## src/rtl/bnn_feed_ctrl.sv

```systemverilog
// bnn_feed_ctrl: sequences one layer-row job for a binary NN array. It buffers
//   O_CH host weights, bursts them into the array, clears the psums, streams
//   activations, waits for the array pipeline to drain, then pops O_CH rows.
// Latency: accepted activation -> data_out/in_valid_out one cycle later;
//   pop cycle k -> m_sum_out/m_ch_out/m_valid_out one cycle later.
// Backpressure: s_ready_out is high only while filling weights or feeding
//   activations. The array strobes and m_* outputs cannot be stalled.
//
// Optional feature: define FEED_CTRL_WEIGHT_REUSE_EN to add reuse_weight_in.
//   A job started with reuse_weight_in=1 skips the weight fill and burst and
//   keeps the weights already held in the array.
//
// Ports:
//   clk_in, rst_in            clock; asynchronous active-high reset
//   start_in, num_act_in      job start and its activation count (latched)
//   reuse_weight_in           (optional) skip the weight load for this job
//   s_data_in/_valid_in/_ready_out   host weight/activation stream
//   data_out, load_weight_out, in_valid_out, pop_out, array_rst_n_out
//                             registered array-side controls
//   array_sum_in              sign bits read from the array while popping
//   m_sum_out, m_ch_out, m_valid_out  captured sign bits and their channel
//   busy_out, done_out        job active; one-cycle pulse at job end
module bnn_feed_ctrl #(
  parameter int O_CH           = 64,
  parameter int OUT_ROW_LENGTH = 4,
  parameter int DRAIN_CYCLES   = 66
) (
  input  logic                      clk_in,
  input  logic                      rst_in,
  input  logic                      start_in,
`ifdef FEED_CTRL_WEIGHT_REUSE_EN
  input  logic                      reuse_weight_in,
`endif
  input  logic [7:0]                num_act_in,
  input  logic [8:0]                s_data_in,
  input  logic                      s_valid_in,
  output logic                      s_ready_out,
  output logic [8:0]                data_out,
  output logic                      load_weight_out,
  output logic                      in_valid_out,
  output logic                      pop_out,
  output logic                      array_rst_n_out,
  input  logic [OUT_ROW_LENGTH-1:0] array_sum_in,
  output logic [OUT_ROW_LENGTH-1:0] m_sum_out,
  output logic [5:0]                m_ch_out,
  output logic                      m_valid_out,
  output logic                      busy_out,
  output logic                      done_out
);

  localparam int CW = $clog2(O_CH + 1);
  localparam int IW = (O_CH > 1) ? $clog2(O_CH) : 1;
  localparam int DW = $clog2(DRAIN_CYCLES + 2);

  localparam logic [CW-1:0] C_ONE     = CW'(1);
  localparam logic [CW-1:0] LAST_IDX  = CW'(O_CH - 1);
  localparam logic [CW-1:0] FULL_IDX  = CW'(O_CH);
  localparam logic [DW-1:0] D_ONE     = DW'(1);
  localparam logic [DW-1:0] DRAIN_END = DW'(DRAIN_CYCLES);

  typedef enum logic [2:0] {
    IDLE,
    W_FILL,
    W_BURST,
    CLEAR,
    FEED,
    DRAIN,
    POP
  } state_t;

  state_t        state;
  logic [CW-1:0] idx;        // fill write pointer, then burst read pointer
  logic [CW-1:0] k;          // pop index
  logic [7:0]    num_act;
  logic [7:0]    act_cnt;
  logic [DW-1:0] drain_cnt;
  logic [8:0]    wbuf [O_CH];

  logic          accept;
  logic [8:0]    first_w;

  assign accept = s_valid_in & s_ready_out;

  // The burst starts on the same edge that writes the last entry; with a
  // single-entry buffer that entry is the word on the bus right now.
  assign first_w = (O_CH == 1) ? s_data_in : wbuf[0];

  // Weight storage needs no reset: every job that reads it refills it first.
  always_ff @(posedge clk_in) begin
    if (state == W_FILL && accept) begin
      wbuf[idx[IW-1:0]] <= s_data_in;
    end
  end

  always_ff @(posedge clk_in or posedge rst_in) begin
    if (rst_in) begin
      state           <= IDLE;
      idx             <= '0;
      k               <= '0;
      num_act         <= '0;
      act_cnt         <= '0;
      drain_cnt       <= '0;
      s_ready_out     <= 1'b0;
      data_out        <= '0;
      load_weight_out <= 1'b0;
      in_valid_out    <= 1'b0;
      pop_out         <= 1'b0;
      array_rst_n_out <= 1'b0;
      m_sum_out       <= '0;
      m_ch_out        <= '0;
      m_valid_out     <= 1'b0;
      busy_out        <= 1'b0;
      done_out        <= 1'b0;
    end else begin
      // Strobes are single-cycle; each state re-asserts what it needs.
      data_out        <= '0;
      load_weight_out <= 1'b0;
      in_valid_out    <= 1'b0;
      pop_out         <= 1'b0;
      m_valid_out     <= 1'b0;
      done_out        <= 1'b0;
      array_rst_n_out <= 1'b1;

      case (state)
        IDLE: begin
          if (start_in) begin
            num_act  <= num_act_in;
            act_cnt  <= '0;
            busy_out <= 1'b1;
`ifdef FEED_CTRL_WEIGHT_REUSE_EN
            if (reuse_weight_in) begin
              state           <= CLEAR;
              array_rst_n_out <= 1'b0;
            end else begin
              state       <= W_FILL;
              s_ready_out <= 1'b1;
            end
`else
            state       <= W_FILL;
            s_ready_out <= 1'b1;
`endif
          end
        end

        W_FILL: begin
          if (accept) begin
            if (idx == LAST_IDX) begin
              s_ready_out     <= 1'b0;
              state           <= W_BURST;
              load_weight_out <= 1'b1;
              data_out        <= first_w;
              idx             <= C_ONE;
            end else begin
              idx <= idx + C_ONE;
            end
          end
        end

        W_BURST: begin
          if (idx == FULL_IDX) begin
            idx             <= '0;
            state           <= CLEAR;
            array_rst_n_out <= 1'b0;
          end else begin
            load_weight_out <= 1'b1;
            data_out        <= wbuf[idx[IW-1:0]];
            idx             <= idx + C_ONE;
          end
        end

        CLEAR: begin
          if (num_act == 8'd0) begin
            // No activations: the clear cycle is the last array activity,
            // so the cycle after it is already the first drain cycle.
            state     <= DRAIN;
            drain_cnt <= D_ONE;
          end else begin
            state       <= FEED;
            s_ready_out <= 1'b1;
          end
        end

        FEED: begin
          if (accept) begin
            in_valid_out <= 1'b1;
            data_out     <= s_data_in;
            act_cnt      <= act_cnt + 8'd1;
            if (act_cnt + 8'd1 == num_act) begin
              state       <= DRAIN;
              s_ready_out <= 1'b0;
              // The first DRAIN cycle carries the last in_valid_out and is
              // not counted as a drain cycle.
              drain_cnt   <= '0;
            end
          end
        end

        DRAIN: begin
          if (drain_cnt >= DRAIN_END) begin
            state     <= POP;
            pop_out   <= 1'b1;
            k         <= '0;
            drain_cnt <= '0;
          end else begin
            drain_cnt <= drain_cnt + D_ONE;
          end
        end

        POP: begin
          // array_sum_in belongs to the pop being issued this cycle.
          m_valid_out <= 1'b1;
          m_sum_out   <= array_sum_in;
          m_ch_out    <= 6'(k);
          if (k == LAST_IDX) begin
            state    <= IDLE;
            k        <= '0;
            idx      <= '0;
            act_cnt  <= '0;
            busy_out <= 1'b0;
            done_out <= 1'b1;
          end else begin
            k       <= k + C_ONE;
            pop_out <= 1'b1;
          end
        end

        default: begin
          state <= IDLE;
        end
      endcase
    end
  end

endmodule

```

## config.mk

```make
export PLATFORM = ihp-sg13g2
export DESIGN_NAME = bnn_feed_ctrl
export DESIGN_NICKNAME = d
export VERILOG_FILES = /design/src/rtl/bnn_feed_ctrl.sv
export SDC_FILE = /design/constraint.sdc
export NUM_CORES = 1
export LEC_CHECK = 0
export BUFFER_PORTS_ARGS = -buffer_cell sg13g2_buf_2
export CORE_ASPECT_RATIO = 1.4
export CORE_MARGIN = 25
export CORE_UTILIZATION = 45
export DETAILED_ROUTE_END_ITERATION = 8
export GPL_TIMING_DRIVEN = 0
export PLACE_DENSITY_LB_ADDON = 0.25
export SETUP_SLACK_MARGIN = 0.05
export SYNTH_ARGS = -nofsm -noshare
export SYNTH_HDL_FRONTEND = slang
export SYNTH_SLANG_ARGS = --single-unit
```

## constraint.sdc

```tcl
create_clock -name clk_in -period 3.7 [get_ports clk_in]
set_input_delay 0.74 -clock clk_in [delete_from_list [all_inputs] [get_ports clk_in]]
set_output_delay 0.74 -clock clk_in [all_outputs]
set_load 0.05 [all_outputs]
```

Word level (Yosys, flattened, before mapping)
Memories as Yosys holds them, arrays and structs flattened.
Cells that the tools add are included.
{ "totals": {"mem_count": 1, "input_bits": 25, "reg_bits": 67, "output_inout_bits": 27, "wordCells": 117, "ram_bits": 576} }
{ "op_classes": {"bitwise": 1, "n_lt_le_gt_ge": 1, "n_mux": 56, "addsub": 4, "eq_ne": 20, "n_reduce_logical": 17} }
{ "mem_list": {"columns": ["memory", "words", "width", "read_ports", "rd_ports_with_merged_regs", "wr", "line_no", "source"], "rows": [
  ["wbuf", 64, 9, 2, 0, 1, "77", "logic [8:0] wbuf [O_CH];"]
]} }
{ "op_table": {"columns": ["cell", "n"], "rows": [
  ["$mux W7", 10],
  ["$pmux W7 S3", 2],
  ["$mux W9", 4],
  ["$pmux W9 S3", 1],
  ["$mux W3", 8],
  ["$mux W8", 3],
  ["$pmux W8 S3", 1],
  ["$add A7 B1 Y7 const B", 3],
  ["$mux W1", 21],
  ["$pmux W3 S7", 1],
  ["$ne A2 B2 Y1 const B", 9],
  ["$eq A7 B6 Y1 const B", 2],
  ["$pmux W7 S2", 1],
  ["$eq A3 B3 Y1 const B", 3],
  ["$reduce_bool A3 Y1", 3],
  ["$add A8 B1 Y8 const B", 1],
  ["$eq A8 B8 Y1", 1],
  ["$logic_not A8 Y1", 1],
  ["$reduce_and A4 Y1", 2],
  ["$reduce_and A8 Y1", 1],
  ["$eq A7 B7 Y1 const B", 1],
  ["$ge A7 B7 Y1 const B", 1],
  ["$reduce_and A7 Y1", 1],
  ["$eq A3 B2 Y1 const B", 2],
  ["11 further kinds", 16]
]} }

Logic depth before layout (Yosys ltp)
Gate-level depths: netlist (run 1).
{ "logic_depth": {"word_depth": 5, "ltp_mapped": 11, "depth_no_buf": 7} }

Worst setup path before layout (run 1)
Ideal clock, no wire load.
{ "synth_timing": {"path_kind": "input to register", "start": "input s_valid_in", "end": "memory wbuf[19][3]", "t_required_ps": 3582, "path_slack_ps": 2027, "path_buffers": 4, "setup_time_ps": 118, "path_stages": 9, "t_arrival_ps": 1555, "cell_sequence": "and2_1 > buf_2 > nand4_1 > buf_4 > nor2_1 > buf_2 > nand2_1 > buf_4 > mux2_1"} }
{ "synth_between": {"elab_chain_cells": 4} }
{ "synth_lines": {"columns": ["element", "line_no", "source"], "rows": [
  ["start, declared", "36", "input logic s_valid_in,"],
  ["$and A1 B1 Y1", "82", "assign accept = s_valid_in & s_ready_out;"],
  ["$logic_and A1 B1 Y1", "90", "if (state == W_FILL && accept) begin"],
  ["$mux W1", "90", null],
  ["$mux W1 (not written as such)", "91", "wbuf[idx[IW-1:0]] <= s_data_in;"],
  ["end, declared", "77", null]
]} }
No other way between the ends.

Final worst setup path (run 1)
{ "layout_timing": {"start": "register idx[1]", "end": "register data_out[0]"} }
{ "layout_between": {"elab_chain_cells": 4, "word_cells_on_any_way": 7, "classes_between": "eq/ne (2); mux (4); memory (1)"} }
{ "layout_lines": {"columns": ["element", "line_no", "source"], "rows": [
  ["start, declared", "72", "logic [CW-1:0] idx;"],
  ["start signal, assigned", "154", "idx <= idx + C_ONE;"],
  ["start signal, assigned", "167", "idx <= idx + C_ONE;"],
  ["branches (longest 3 deep; another with $mem_v2 Z64 W9)", null, null],
  ["$pmux W9 S3 (*)", "124", "case (state)"],
  ["end signal, assigned", "151", "data_out <= first_w;"],
  ["end signal, assigned", "166", "data_out <= wbuf[idx[IW-1:0]];"],
  ["end signal, assigned", "186", "data_out <= s_data_in;"],
  ["end, declared", "38", "output logic [8:0] data_out,"]
]} }
Mark *: on every way between the ends.
A chain may end at the register's enable or synchronous reset.

==> results of run 1 <==
[cell usage after synthesis, types with 2 or more instances]
| master | count |
|---|---|
| buf_8 | 24 |
| a22oi_1 | 44 |
| buf_4 | 96 |
| a21o_1 | 10 |
| nand2b_1 | 59 |
| nand3_1 | 47 |
| mux4_1 | 101 |
| nand2_1 | 82 |
| nand3b_1 | 13 |
| inv_2 | 3 |
| and2_1 | 26 |
| xor2_1 | 2 |
| a221oi_1 | 15 |
| nand4_1 | 22 |
| or3_1 | 5 |
| nor2_2 | 4 |
| a21oi_1 | 52 |
| nor3_1 | 11 |
| dfrbpq_1 | 643 |
| nor2_1 | 76 |
| inv_1 | 16 |
| and3_1 | 11 |
| nor3_2 | 3 |
| and4_1 | 5 |
| o21ai_1 | 85 |
| buf_1 | 93 |
| xnor2_1 | 7 |
| or2_1 | 15 |
| buf_2 | 68 |
| nand2_2 | 8 |
| nor4_1 | 7 |
| nor2b_1 | 38 |
| mux2_1 | 659 |
[layout by cell type, fill, tap and decap left out, drive strengths merged, types with 13 or more instances in the layout]
cell / n
a22oi: 44
nand2b: 59
nand2: 90
a21oi: 52
or2: 15
tiehi: 576
mux2: 659
nand3b: 13
dfrbpq: 643
nand4: 22
buf: 658
nor2b: 39
nor3: 14
o21ai: 85
and2: 26
nand3: 47
inv: 20
a221oi: 15
nor2: 80
mux4: 101
[per-stage QoR]
step	utilization	total power, mW	hold WS, ps	area (µm²)	setup WS, ps
final	0.547	16.3	280	68100	85.5
after global routing	0.547	16.6	302	68100	58.5
after CTS	0.547	16.3	283	68100	245
after detailed placement	0.505	9.71	274	62900	1.21
after global placement	0.493	9.67	268	61400	1100
after floorplan	-	9.59	259	61000	1580
[final cells by class]
class	count	area share
tie cells	576	0.0614
plain buffers	281	0.0477
inverters	20	0.00176
multi-input cells	1410	0.322
flip-flops and latches	643	0.462
repair buffers	263	0.0293
clock buffers	114	0.0759
[where the power goes]
group	internal, mW	switching (mW)	total [mW]
registers	9.39	0.000614	9.39
logic	0.0305	0.225	0.256
clock network	4.47	2.22	6.69
[cell families (layout without fill, tap and decap cells)]
kind of cell	after synthesis	after routing
flip-flops	643	643
AND/OR/NAND/NOR	435	435
other	1	576
multiplexers	760	760
buffers and inverters	301	678
XOR/XNOR	9	9
AO/OA/AOI/OAI	206	206
[layer usage]
metal   up-vias  track usage  wire length [µm]
Metal5        -      0.00208              1150
Metal4       88       0.0571             24800
Metal3     1253        0.184             66000
Metal1    10400            -                 -
Metal2    11000        0.308             79500
[worst max-delay path, cell delays in order, from the launching register on]
cell,delay [ps]
dfrbpq_1,170
buf_4,90
buf_8,80
buf_1,220
buf_8,160
buf_1,450
buf_8,220
buf_1,350
buf_4,260
buf_2,300
mux4_1,320
a221oi_1,390
a221oi_1,300
nand2b_1,160
[flip-flops by register name, indices dropped and copies added (netlist names)]
register         count
pop_out              1
wbuf               576
m_sum_out            4
m_valid_out          1
data_out             9
load_weight_out      1
busy_out             1
num_act              8
s_ready_out          1
array_rst_n_out      1
done_out             1
drain_cnt            7
act_cnt              8
k                    7
idx                  7
state                3
m_ch_out             6
in_valid_out         1
[worst max path at each step]
stage,cells after the start,to,startpoint
floorplan,1,act_cnt[0],rst_in
global route,12,data_out[7],idx[1]
global placement,2,in_valid_out,rst_in
CTS,12,data_out[4],idx[1]
detailed placement,13,data_out[0],idx[1]
finish,13,data_out[0],idx[1]
==> results.toml, run 1 <==
[clocking]
cts_resized = 4
cts-htree-levels = 4
numCtsBuffers = 98
tritoncts = "done"
cts_buffer_depth = 3
path_clk_slew_ps = 30
clock_latency_ps = 340
post-cts-setup-buffers = 0
hold_buffers = 0
clock-sinks = 643
root_buffer = "buf_16"

[power_and_ir_drop]
power_density_nw_per_um2 = 240
worst_ir_drop_vdd_v = 0.0120
p_leak_nw = 4010

[logic_synthesis]
synth_comb_area_leader = "multiplexers"
synth_top_area_frac = 0.555
syn_area_um2 = 56800
yosysSeqAreaShare = 0.555
synth_area_leader_cell = "dfrbpq_1"
synth-xor-area-share = 0.00230
yosys-top-cells-area = "dfrbpq_1 (55%), mux2_1 (21%), mux4_1 (6.8%)"
synth-compound-area-share = 0.0364
muxShareOfSynthArea = 0.278
synthCells = 2355
syn_area_per_cell_um2 = 24.1
synthFlopType = "dfrbpq_1"
synth-simple-area-share = 0.0687
synth_warnings = 1
synthDistinctLibCells = 38
yosys_register_bits = 643

[cells_and_area]
drive_gt1_frac = 0.112
multi_input_area_um2 = 21900
fin_nets = 3318
fillCellCount = 6294
area_growth_pct = 20.0
final-instance-count-excl-fill = 3307
seqCellArea_um2 = 31500
diodes = 0

[global_routing]
grt_overflow = 0
grt_max_degree = 17
antenna_found_initial = 2
grt_pass1_vias = 22500
grt_usage = 0.133
grt_pass1_wl_um = 228000

[timing]
hold_viol = 0
final_max_slew_viol_count = 0
setup_violations = 0
rsz0062_at_grt = "no"
timing.fmax_mhz = 277
fin_setup_tns_ps = 0
post-route-period-util = 0.977
layout_min_cycle_time_ps = 3610
worst_pin_slew_ps = 850
drv_fanout = 1
relSlewSlack = 0.661
finalClockSkew_ps = 9.36

[detailed_routing]
routed_via_density = 6.87
wl_per_cell_um = 51.8
wirelength_um = 171000
num_vias = 22700
ant_nets = 0
first_pass_iters = 7
initialDrtViolationCount = 2129
drc = 0

[outcome]
status = "finished, violations left"
failed_checks = "max-fanout violations"

[critical_path]
r2r_end = "data_out[0]"
worstPathRequired_ps = 3910
crit_type = "reg -> reg"
path_max_fanout = 8
r2r_cells = 13
crit_arrival_ps = 3830
reg2reg_slack_ps = 90
cp-start-kind = "flop"
reg2reg_from = "idx[1]"
cp-end-kind = "flop"

[die]
io_pins = 52
die_x_um = 350
rows = 110
die_h_um = 470
initial_utilization = 0.456
core_um2 = 125000
nWellTaps = 0
die_area_um2 = 165000

[placement]
hpwl_um = 137000
gp_congestion = 0.555
numPortBuffers = 44
dp_cells = 3193

[job]
maxCapViolCount = 0

[hold_path]
min_delay_path_depth = 1
holdPathEnd = "k[6]"
hp-class = "reg -> reg"
min_from = "k[6]"
No activity file was read; power rests on OpenSTA's default activity.
==> inputs of run 2 (changes only) <==
==> constraint.sdc (replaced) <==
create_clock -name clk_in -period 3.7 [get_ports clk_in]
set_input_delay 0.185 -clock clk_in [delete_from_list [all_inputs] [get_ports clk_in]]
set_output_delay 0.185 -clock clk_in [all_outputs]
set_load 0.05 [all_outputs]
==> run 2 against run 1 <==
The flow still finishes with violations (max-fanout violations). Global-route usage barely moved. Sequential share of layout area fell by 0.11 points. Wire length rose by 0.13%. Sequential cell count did not move. Critical endpoint is now data_out[2].
==> results.toml, run 2 (synthesis gave the netlist of run 1 again) <==
[outcome]
status = "finished, violations left"
failed_checks = "max-fanout violations"

[placement]
dpl_worst_slack_ps = 1.21
numPortBuffers = 44
hpwl_um = 137000
gp_congestion = 0.555
dp_cells = 3193

[critical_path]
reg2reg_from = "idx[1]"
crit_arrival_ps = 3760
worstPathRequired_ps = 3870
cp-start-kind = "flop"
r2r_cells = 12
path_max_fanout = 8
reg2reg_slack_ps = 120
r2r_end = "data_out[2]"
cp-end-kind = "flop"
crit_type = "reg -> reg"

[timing]
relSlewSlack = 0.665
timing.fmax_mhz = 279
hold_viol = 0
setup_violations = 0
layout_min_cycle_time_ps = 3580
rsz0062_at_grt = "no"
drv_fanout = 1
final_max_slew_viol_count = 0
finalClockSkew_ps = 10.2
layout_setup_ws_ps = 118
worst_pin_slew_ps = 840
fin_setup_tns_ps = 0
post-route-period-util = 0.968

[power_and_ir_drop]
power_density_nw_per_um2 = 239
worst_ir_drop_vdd_v = 0.0119
p_leak_nw = 4000
seqPwrFrac = 0.575
pwr-share-comb = 0.016
pwr-share-clk = 0.409
p_int_mw = 13.9
power.switching_mw = 2.45
swShare = 0.150
finalPower_mw = 16.3

[clocking]
cts-htree-levels = 4
cts_buffer_depth = 3
post-cts-setup-buffers = 0
root_buffer = "buf_16"
path_clk_slew_ps = 30
numCtsBuffers = 98
clock-sinks = 643
tritoncts = "done"
clock_latency_ps = 350

[die]
nWellTaps = 0
die_x_um = 350
rows = 110
initial_utilization = 0.456
die_area_um2 = 165000
die_h_um = 470
io_pins = 52
core_um2 = 125000

[detailed_routing]
dr_wl_metal4_um = 25100
first_pass_iters = 5
wirelength_um = 172000
wl_metal3_um = 66300
num_vias = 22800
ant_nets = 0
wl_per_cell_um = 51.7
routed_via_density = 6.87
drt-metal2-wl_um = 79200
initialDrtViolationCount = 2095
drc = 0

[global_routing]
use_metal2 = 0.308
antenna_found_initial = 2
grt_pass1_vias = 22600
grt_util_metal3 = 0.184
grt_pass1_wl_um = 229000
grt_max_degree = 17
grt_overflow = 0
grtUsagemetal4 = 0.0571
grt-busiest-layer = "Metal2"
grt_usage = 0.134

[job]
maxCapViolCount = 0

[cells_and_area]
final-instance-count-excl-fill = 3318
fillCellCount = 6282
largest_register_ffs = 576
drive_gt1_frac = 0.112
final_cell_mix = "mux2_1 (659), dfrbpq_1 (643), tiehi (576), buf_1 (308), buf_2 (116)"
area_growth_pct = 20.3
final_common_cell = "mux2_1"
fin_nets = 3328

[hold_path]
min_delay_path_depth = 2
holdPathEnd = "num_act[6]"
hp-class = "in -> reg"
min_from = "num_act_in[6]"
-- run 2: cell count changes in the layout (fill, tap and decap cells not counted), sizes merged --
cell,change
antennanp,+1
dlygate4sd3,+10
-- run 2: metrics by stage --
step	hold slack, ps	area, µm²	util
after detailed placement	274	62900	0.505
final	59.1	68300	0.548
after global routing	2.67	68300	0.548
after floorplan	259	61000	-
after CTS	12.8	68300	0.548
after global placement	268	61400	0.493
-- run 2: how the worst max path moves through the flow --
stage                 from           to  slack (ps)  cells past startpoint
floorplan           rst_in   act_cnt[0]        2140                      1
global placement    idx[0]  data_out[6]        1430                      8
detailed placement  idx[1]  data_out[0]           1                     13
CTS                 idx[1]  data_out[4]         240                     12
global route        idx[1]  data_out[7]          60                     12
finish              idx[1]  data_out[2]         120                     12
-- run 2: critical path: stages, from the launching register on --
cell and delay [ps]:
dfrbpq_1 170, buf_4 90, buf_8 80, buf_1 210, buf_4 220, buf_1 530
buf_4 340, buf_1 560, mux4_1 490, nand2_1 80, a21oi_1 90, nor4_1 310
a22oi_1 220
-- run 2: power by group through the flow --
| stage | sequential, mW | clock (mW) | combinational [mW] |
|---|---|---|---|
| after floorplan | 9.47 | 0 | 0.113 |
| after global placement | 9.47 | 0 | 0.198 |
| after detailed placement | 9.47 | 0 | 0.239 |
| after CTS | 9.39 | 6.66 | 0.246 |
| after global routing | 9.39 | 6.91 | 0.286 |
| final | 9.39 | 6.69 | 0.262 |
-- run 2: timing repair --
item | in CTS | in global routing
hold buffers | 10 | 0
endpoints found under the setup margin | 4 | 0
endpoints found under the hold margin | 10 | 0
gates resized for setup | 4 | 0
-- run 2: layer usage --
metal,vias to the layer above,share of wire
Metal3,1247,0.39
Metal5,-,0.0062
Metal2,11100,0.46
Metal4,103,0.15
Metal1,10400,-
-- run 2: layout make-up --
cell class                 count  area (µm²)  area share
inverter                      20         120     0.00175
tie                          576        4180      0.0612
timing repair buffer         273        2160      0.0316
multi-input combinational   1410       21900       0.321
antenna                        1        5.44   0.0000797
clock buffer                 114        5170      0.0757
buffer                       281        3250      0.0476
sequential                   643       31500       0.461
==> inputs of run 3 (changes only) <==
--- a/config.mk
+++ b/config.mk
@@ -5,6 +5,7 @@
 export SDC_FILE = /design/constraint.sdc
 export NUM_CORES = 1
 export LEC_CHECK = 0
+export ABC_AREA = 1
 export BUFFER_PORTS_ARGS = -buffer_cell sg13g2_buf_2
 export CORE_ASPECT_RATIO = 1.4
 export CORE_MARGIN = 25
==> run 3 against run 2 <==
The flow still finishes with violations (max-fanout violations). Global-route usage up 1.5 points. Clock power increased by 0.6%. Largest cell class unchanged. Count of clock-buffer cells in the layout stayed put.
==> results.toml, run 3 <==
[outcome]
status = "finished, violations left"
failed_checks = "max-fanout violations"

[detailed_routing]
wirelength_um = 185000
drc = 0
dr_wl_metal4_um = 32900
routed_via_density = 6.87
first_pass_iters = 5
drt-metal2-wl_um = 79800
wl_per_cell_um = 44.1
wl_metal3_um = 70900
num_vias = 28900
initialDrtViolationCount = 3590
ant_nets = 0

[timing]
fin_setup_tns_ps = 0
setup_violations = 0
rsz0062_at_grt = "no"
layout_min_cycle_time_ps = 3680
drv_fanout = 1
finalClockSkew_ps = 9.72
hold_viol = 0
relSlewSlack = 0.734
worst_pin_slew_ps = 666
final_max_slew_viol_count = 0
post-route-period-util = 0.994
timing.fmax_mhz = 272

[logic_synthesis]
synthCells = 3152
synth_warnings = 1
synth_area_leader_cell = "dfrbpq_1"
yosysSeqAreaShare = 0.580
synthFlopType = "dfrbpq_1"
syn_area_per_cell_um2 = 17.2
synth.most_common_cell = "nand2_1"
yosys-top-cells-area = "dfrbpq_1 (58%), nand2_1 (11%), o21ai_1 (10%)"
syn_area_um2 = 54300
synth_top_area_frac = 0.580
ys_top_cells_by_count = "nand2_1 (859), dfrbpq_1 (643), o21ai_1 (610), a22oi_1 (222), nand3_1 (127)"
synthDistinctLibCells = 38
yosys_register_bits = 643

[die]
io_pins = 52
die_area_um2 = 158000
nWellTaps = 0
core_um2 = 120000
die_x_um = 344
initial_utilization = 0.454
rows = 108
die_h_um = 461

[placement]
dp_cells = 4071
placed_cell_area_um2 = 61000
numPortBuffers = 51
hpwl_um = 144000
gp_congestion = 0.560

[cells_and_area]
largest_register_ffs = 576
fin_nets = 4214
final-instance-count-excl-fill = 4203
final_common_cell = "nand2_1"
final_cell_mix = "nand2_1 (859), dfrbpq_1 (643), o21ai_1 (610), tiehi (576), buf_1 (410)"
final_util = 0.556
fillCellCount = 6418
multi_input_area_um2 = 18200
drive_gt1_frac = 0.0954
diodes = 0
design_area_um2 = 66500
area_growth_pct = 22.5
seqCellArea_um2 = 31500

[clocking]
clock-sinks = 643
clock_latency_ps = 350
numCtsBuffers = 98
tritoncts = "done"
cts-htree-levels = 4
root_buffer = "buf_16"
post-cts-setup-buffers = 0
cts_buffer_depth = 3
path_clk_slew_ps = 30

[critical_path]
crit_type = "reg -> reg"
slowest_delay_ps = 420
cp_slowest_cell = "buf_1"
cp_num_buf_inv = 10
cp-end-kind = "flop"
crit_path_frequent_cell = "buf_1"
crit_arrival_ps = 3900
cp-start-kind = "flop"
crit_path_cell_trace = "buf_8, inv_1, nor2_1, buf_4, buf_1, buf_2, buf_1, buf_4, buf_1, buf_2, buf_1, a22oi_1, nand3_1, nand3_1, nand4_1, o21ai_1, nand2_1"
path_max_fanout = 8
crit_family = "buffers and inverters"
worstPathRequired_ps = 3920

[hold_path]
hp-class = "in -> reg"

[global_routing]
grt_usage = 0.149
antenna_found_initial = 2
grt_overflow = 0
grt_pass1_wl_um = 248000
grt_pass1_vias = 26300
grt_max_degree = 17

[job]
maxCapViolCount = 0

[power_and_ir_drop]
worst_ir_drop_vdd_v = 0.0126
p_leak_nw = 3710
finalPower_mw = 23.6
power_density_nw_per_um2 = 356
## run 3: layout make-up
cell class,count,area share
clock buffer,114,0.0777
sequential,643,0.474
multi-input combinational,2114,0.274
inverter,78,0.00753
timing repair buffer,362,0.0434
buffer,316,0.0607
tie,576,0.0629
## run 3: worst reg2reg max path: stages, from the launching register on
cell and delay, ps:
dfrbpq_1 180, buf_8 80, inv_1 40, nor2_1 70, buf_4 120, buf_1 230, buf_2 220, buf_1 320
buf_4 250, buf_1 420, buf_2 280, buf_1 420, a22oi_1 140, nand3_1 120, nand3_1 240, nand4_1 220
o21ai_1 160, nand2_1 50
## run 3: worst paths after layout
kind / start / end / slack [ps] / depth (start not counted)
hold / removal: s_data_in[5] / data_out[5] / 80 / 3
max in group asynchronous: rst_in / idx[2] / 2580 / 6
min in group asynchronous: rst_in / num_act[4] / 480 / 4
setup / recovery: idx[1] / data_out[8] / 20 / 17
setup reg to reg: idx[1] / data_out[8] / 20 / 17
hold reg to reg: k[6] / done_out / 260 / 1
## run 3: timing repair
item / in CTS / in global routing
hold buffers: 18 / 0
endpoints found under the hold margin: 18 / 0
endpoints found under the setup margin: 0 / 4
gates resized for setup: 0 / 1
## run 3: cells by family after synthesis
family,count (synthesis),synth area share
xor gates and xnor gates,5,0.00134
DFF,643,0.580
and+or+nand+nor,1140,0.162
buffers and inverters,394,0.0836
muxes,5,0.00167
AOI/OAI and AO/OA,964,0.171
other,1,0.000134
## run 3: metrics by stage
stage | worst slack, ps | hold WS [ps]
2_1_floorplan | 2140 | 235
3_3_place_gp | 1060 | 261
3_5_place_dp | 94.2 | 266
4_1_cts | 91.9 | 0.861
5_1_grt | 67.3 | 7.07
6_report | 21.9 | 76.4
## run 3: layer usage
metal	global-route usage	vias up	share of wire
Metal4	0.0599	123	0.18
Metal5	0.00208	-	0.0083
Metal3	0.203	2218	0.38
Metal2	0.349	13700	0.43
Metal1	-	12800	-
## run 3: power by group
group	switching, mW	internal, mW
combinational	4.24	1.26
clock	2.26	4.47
sequential	0.402	11.0
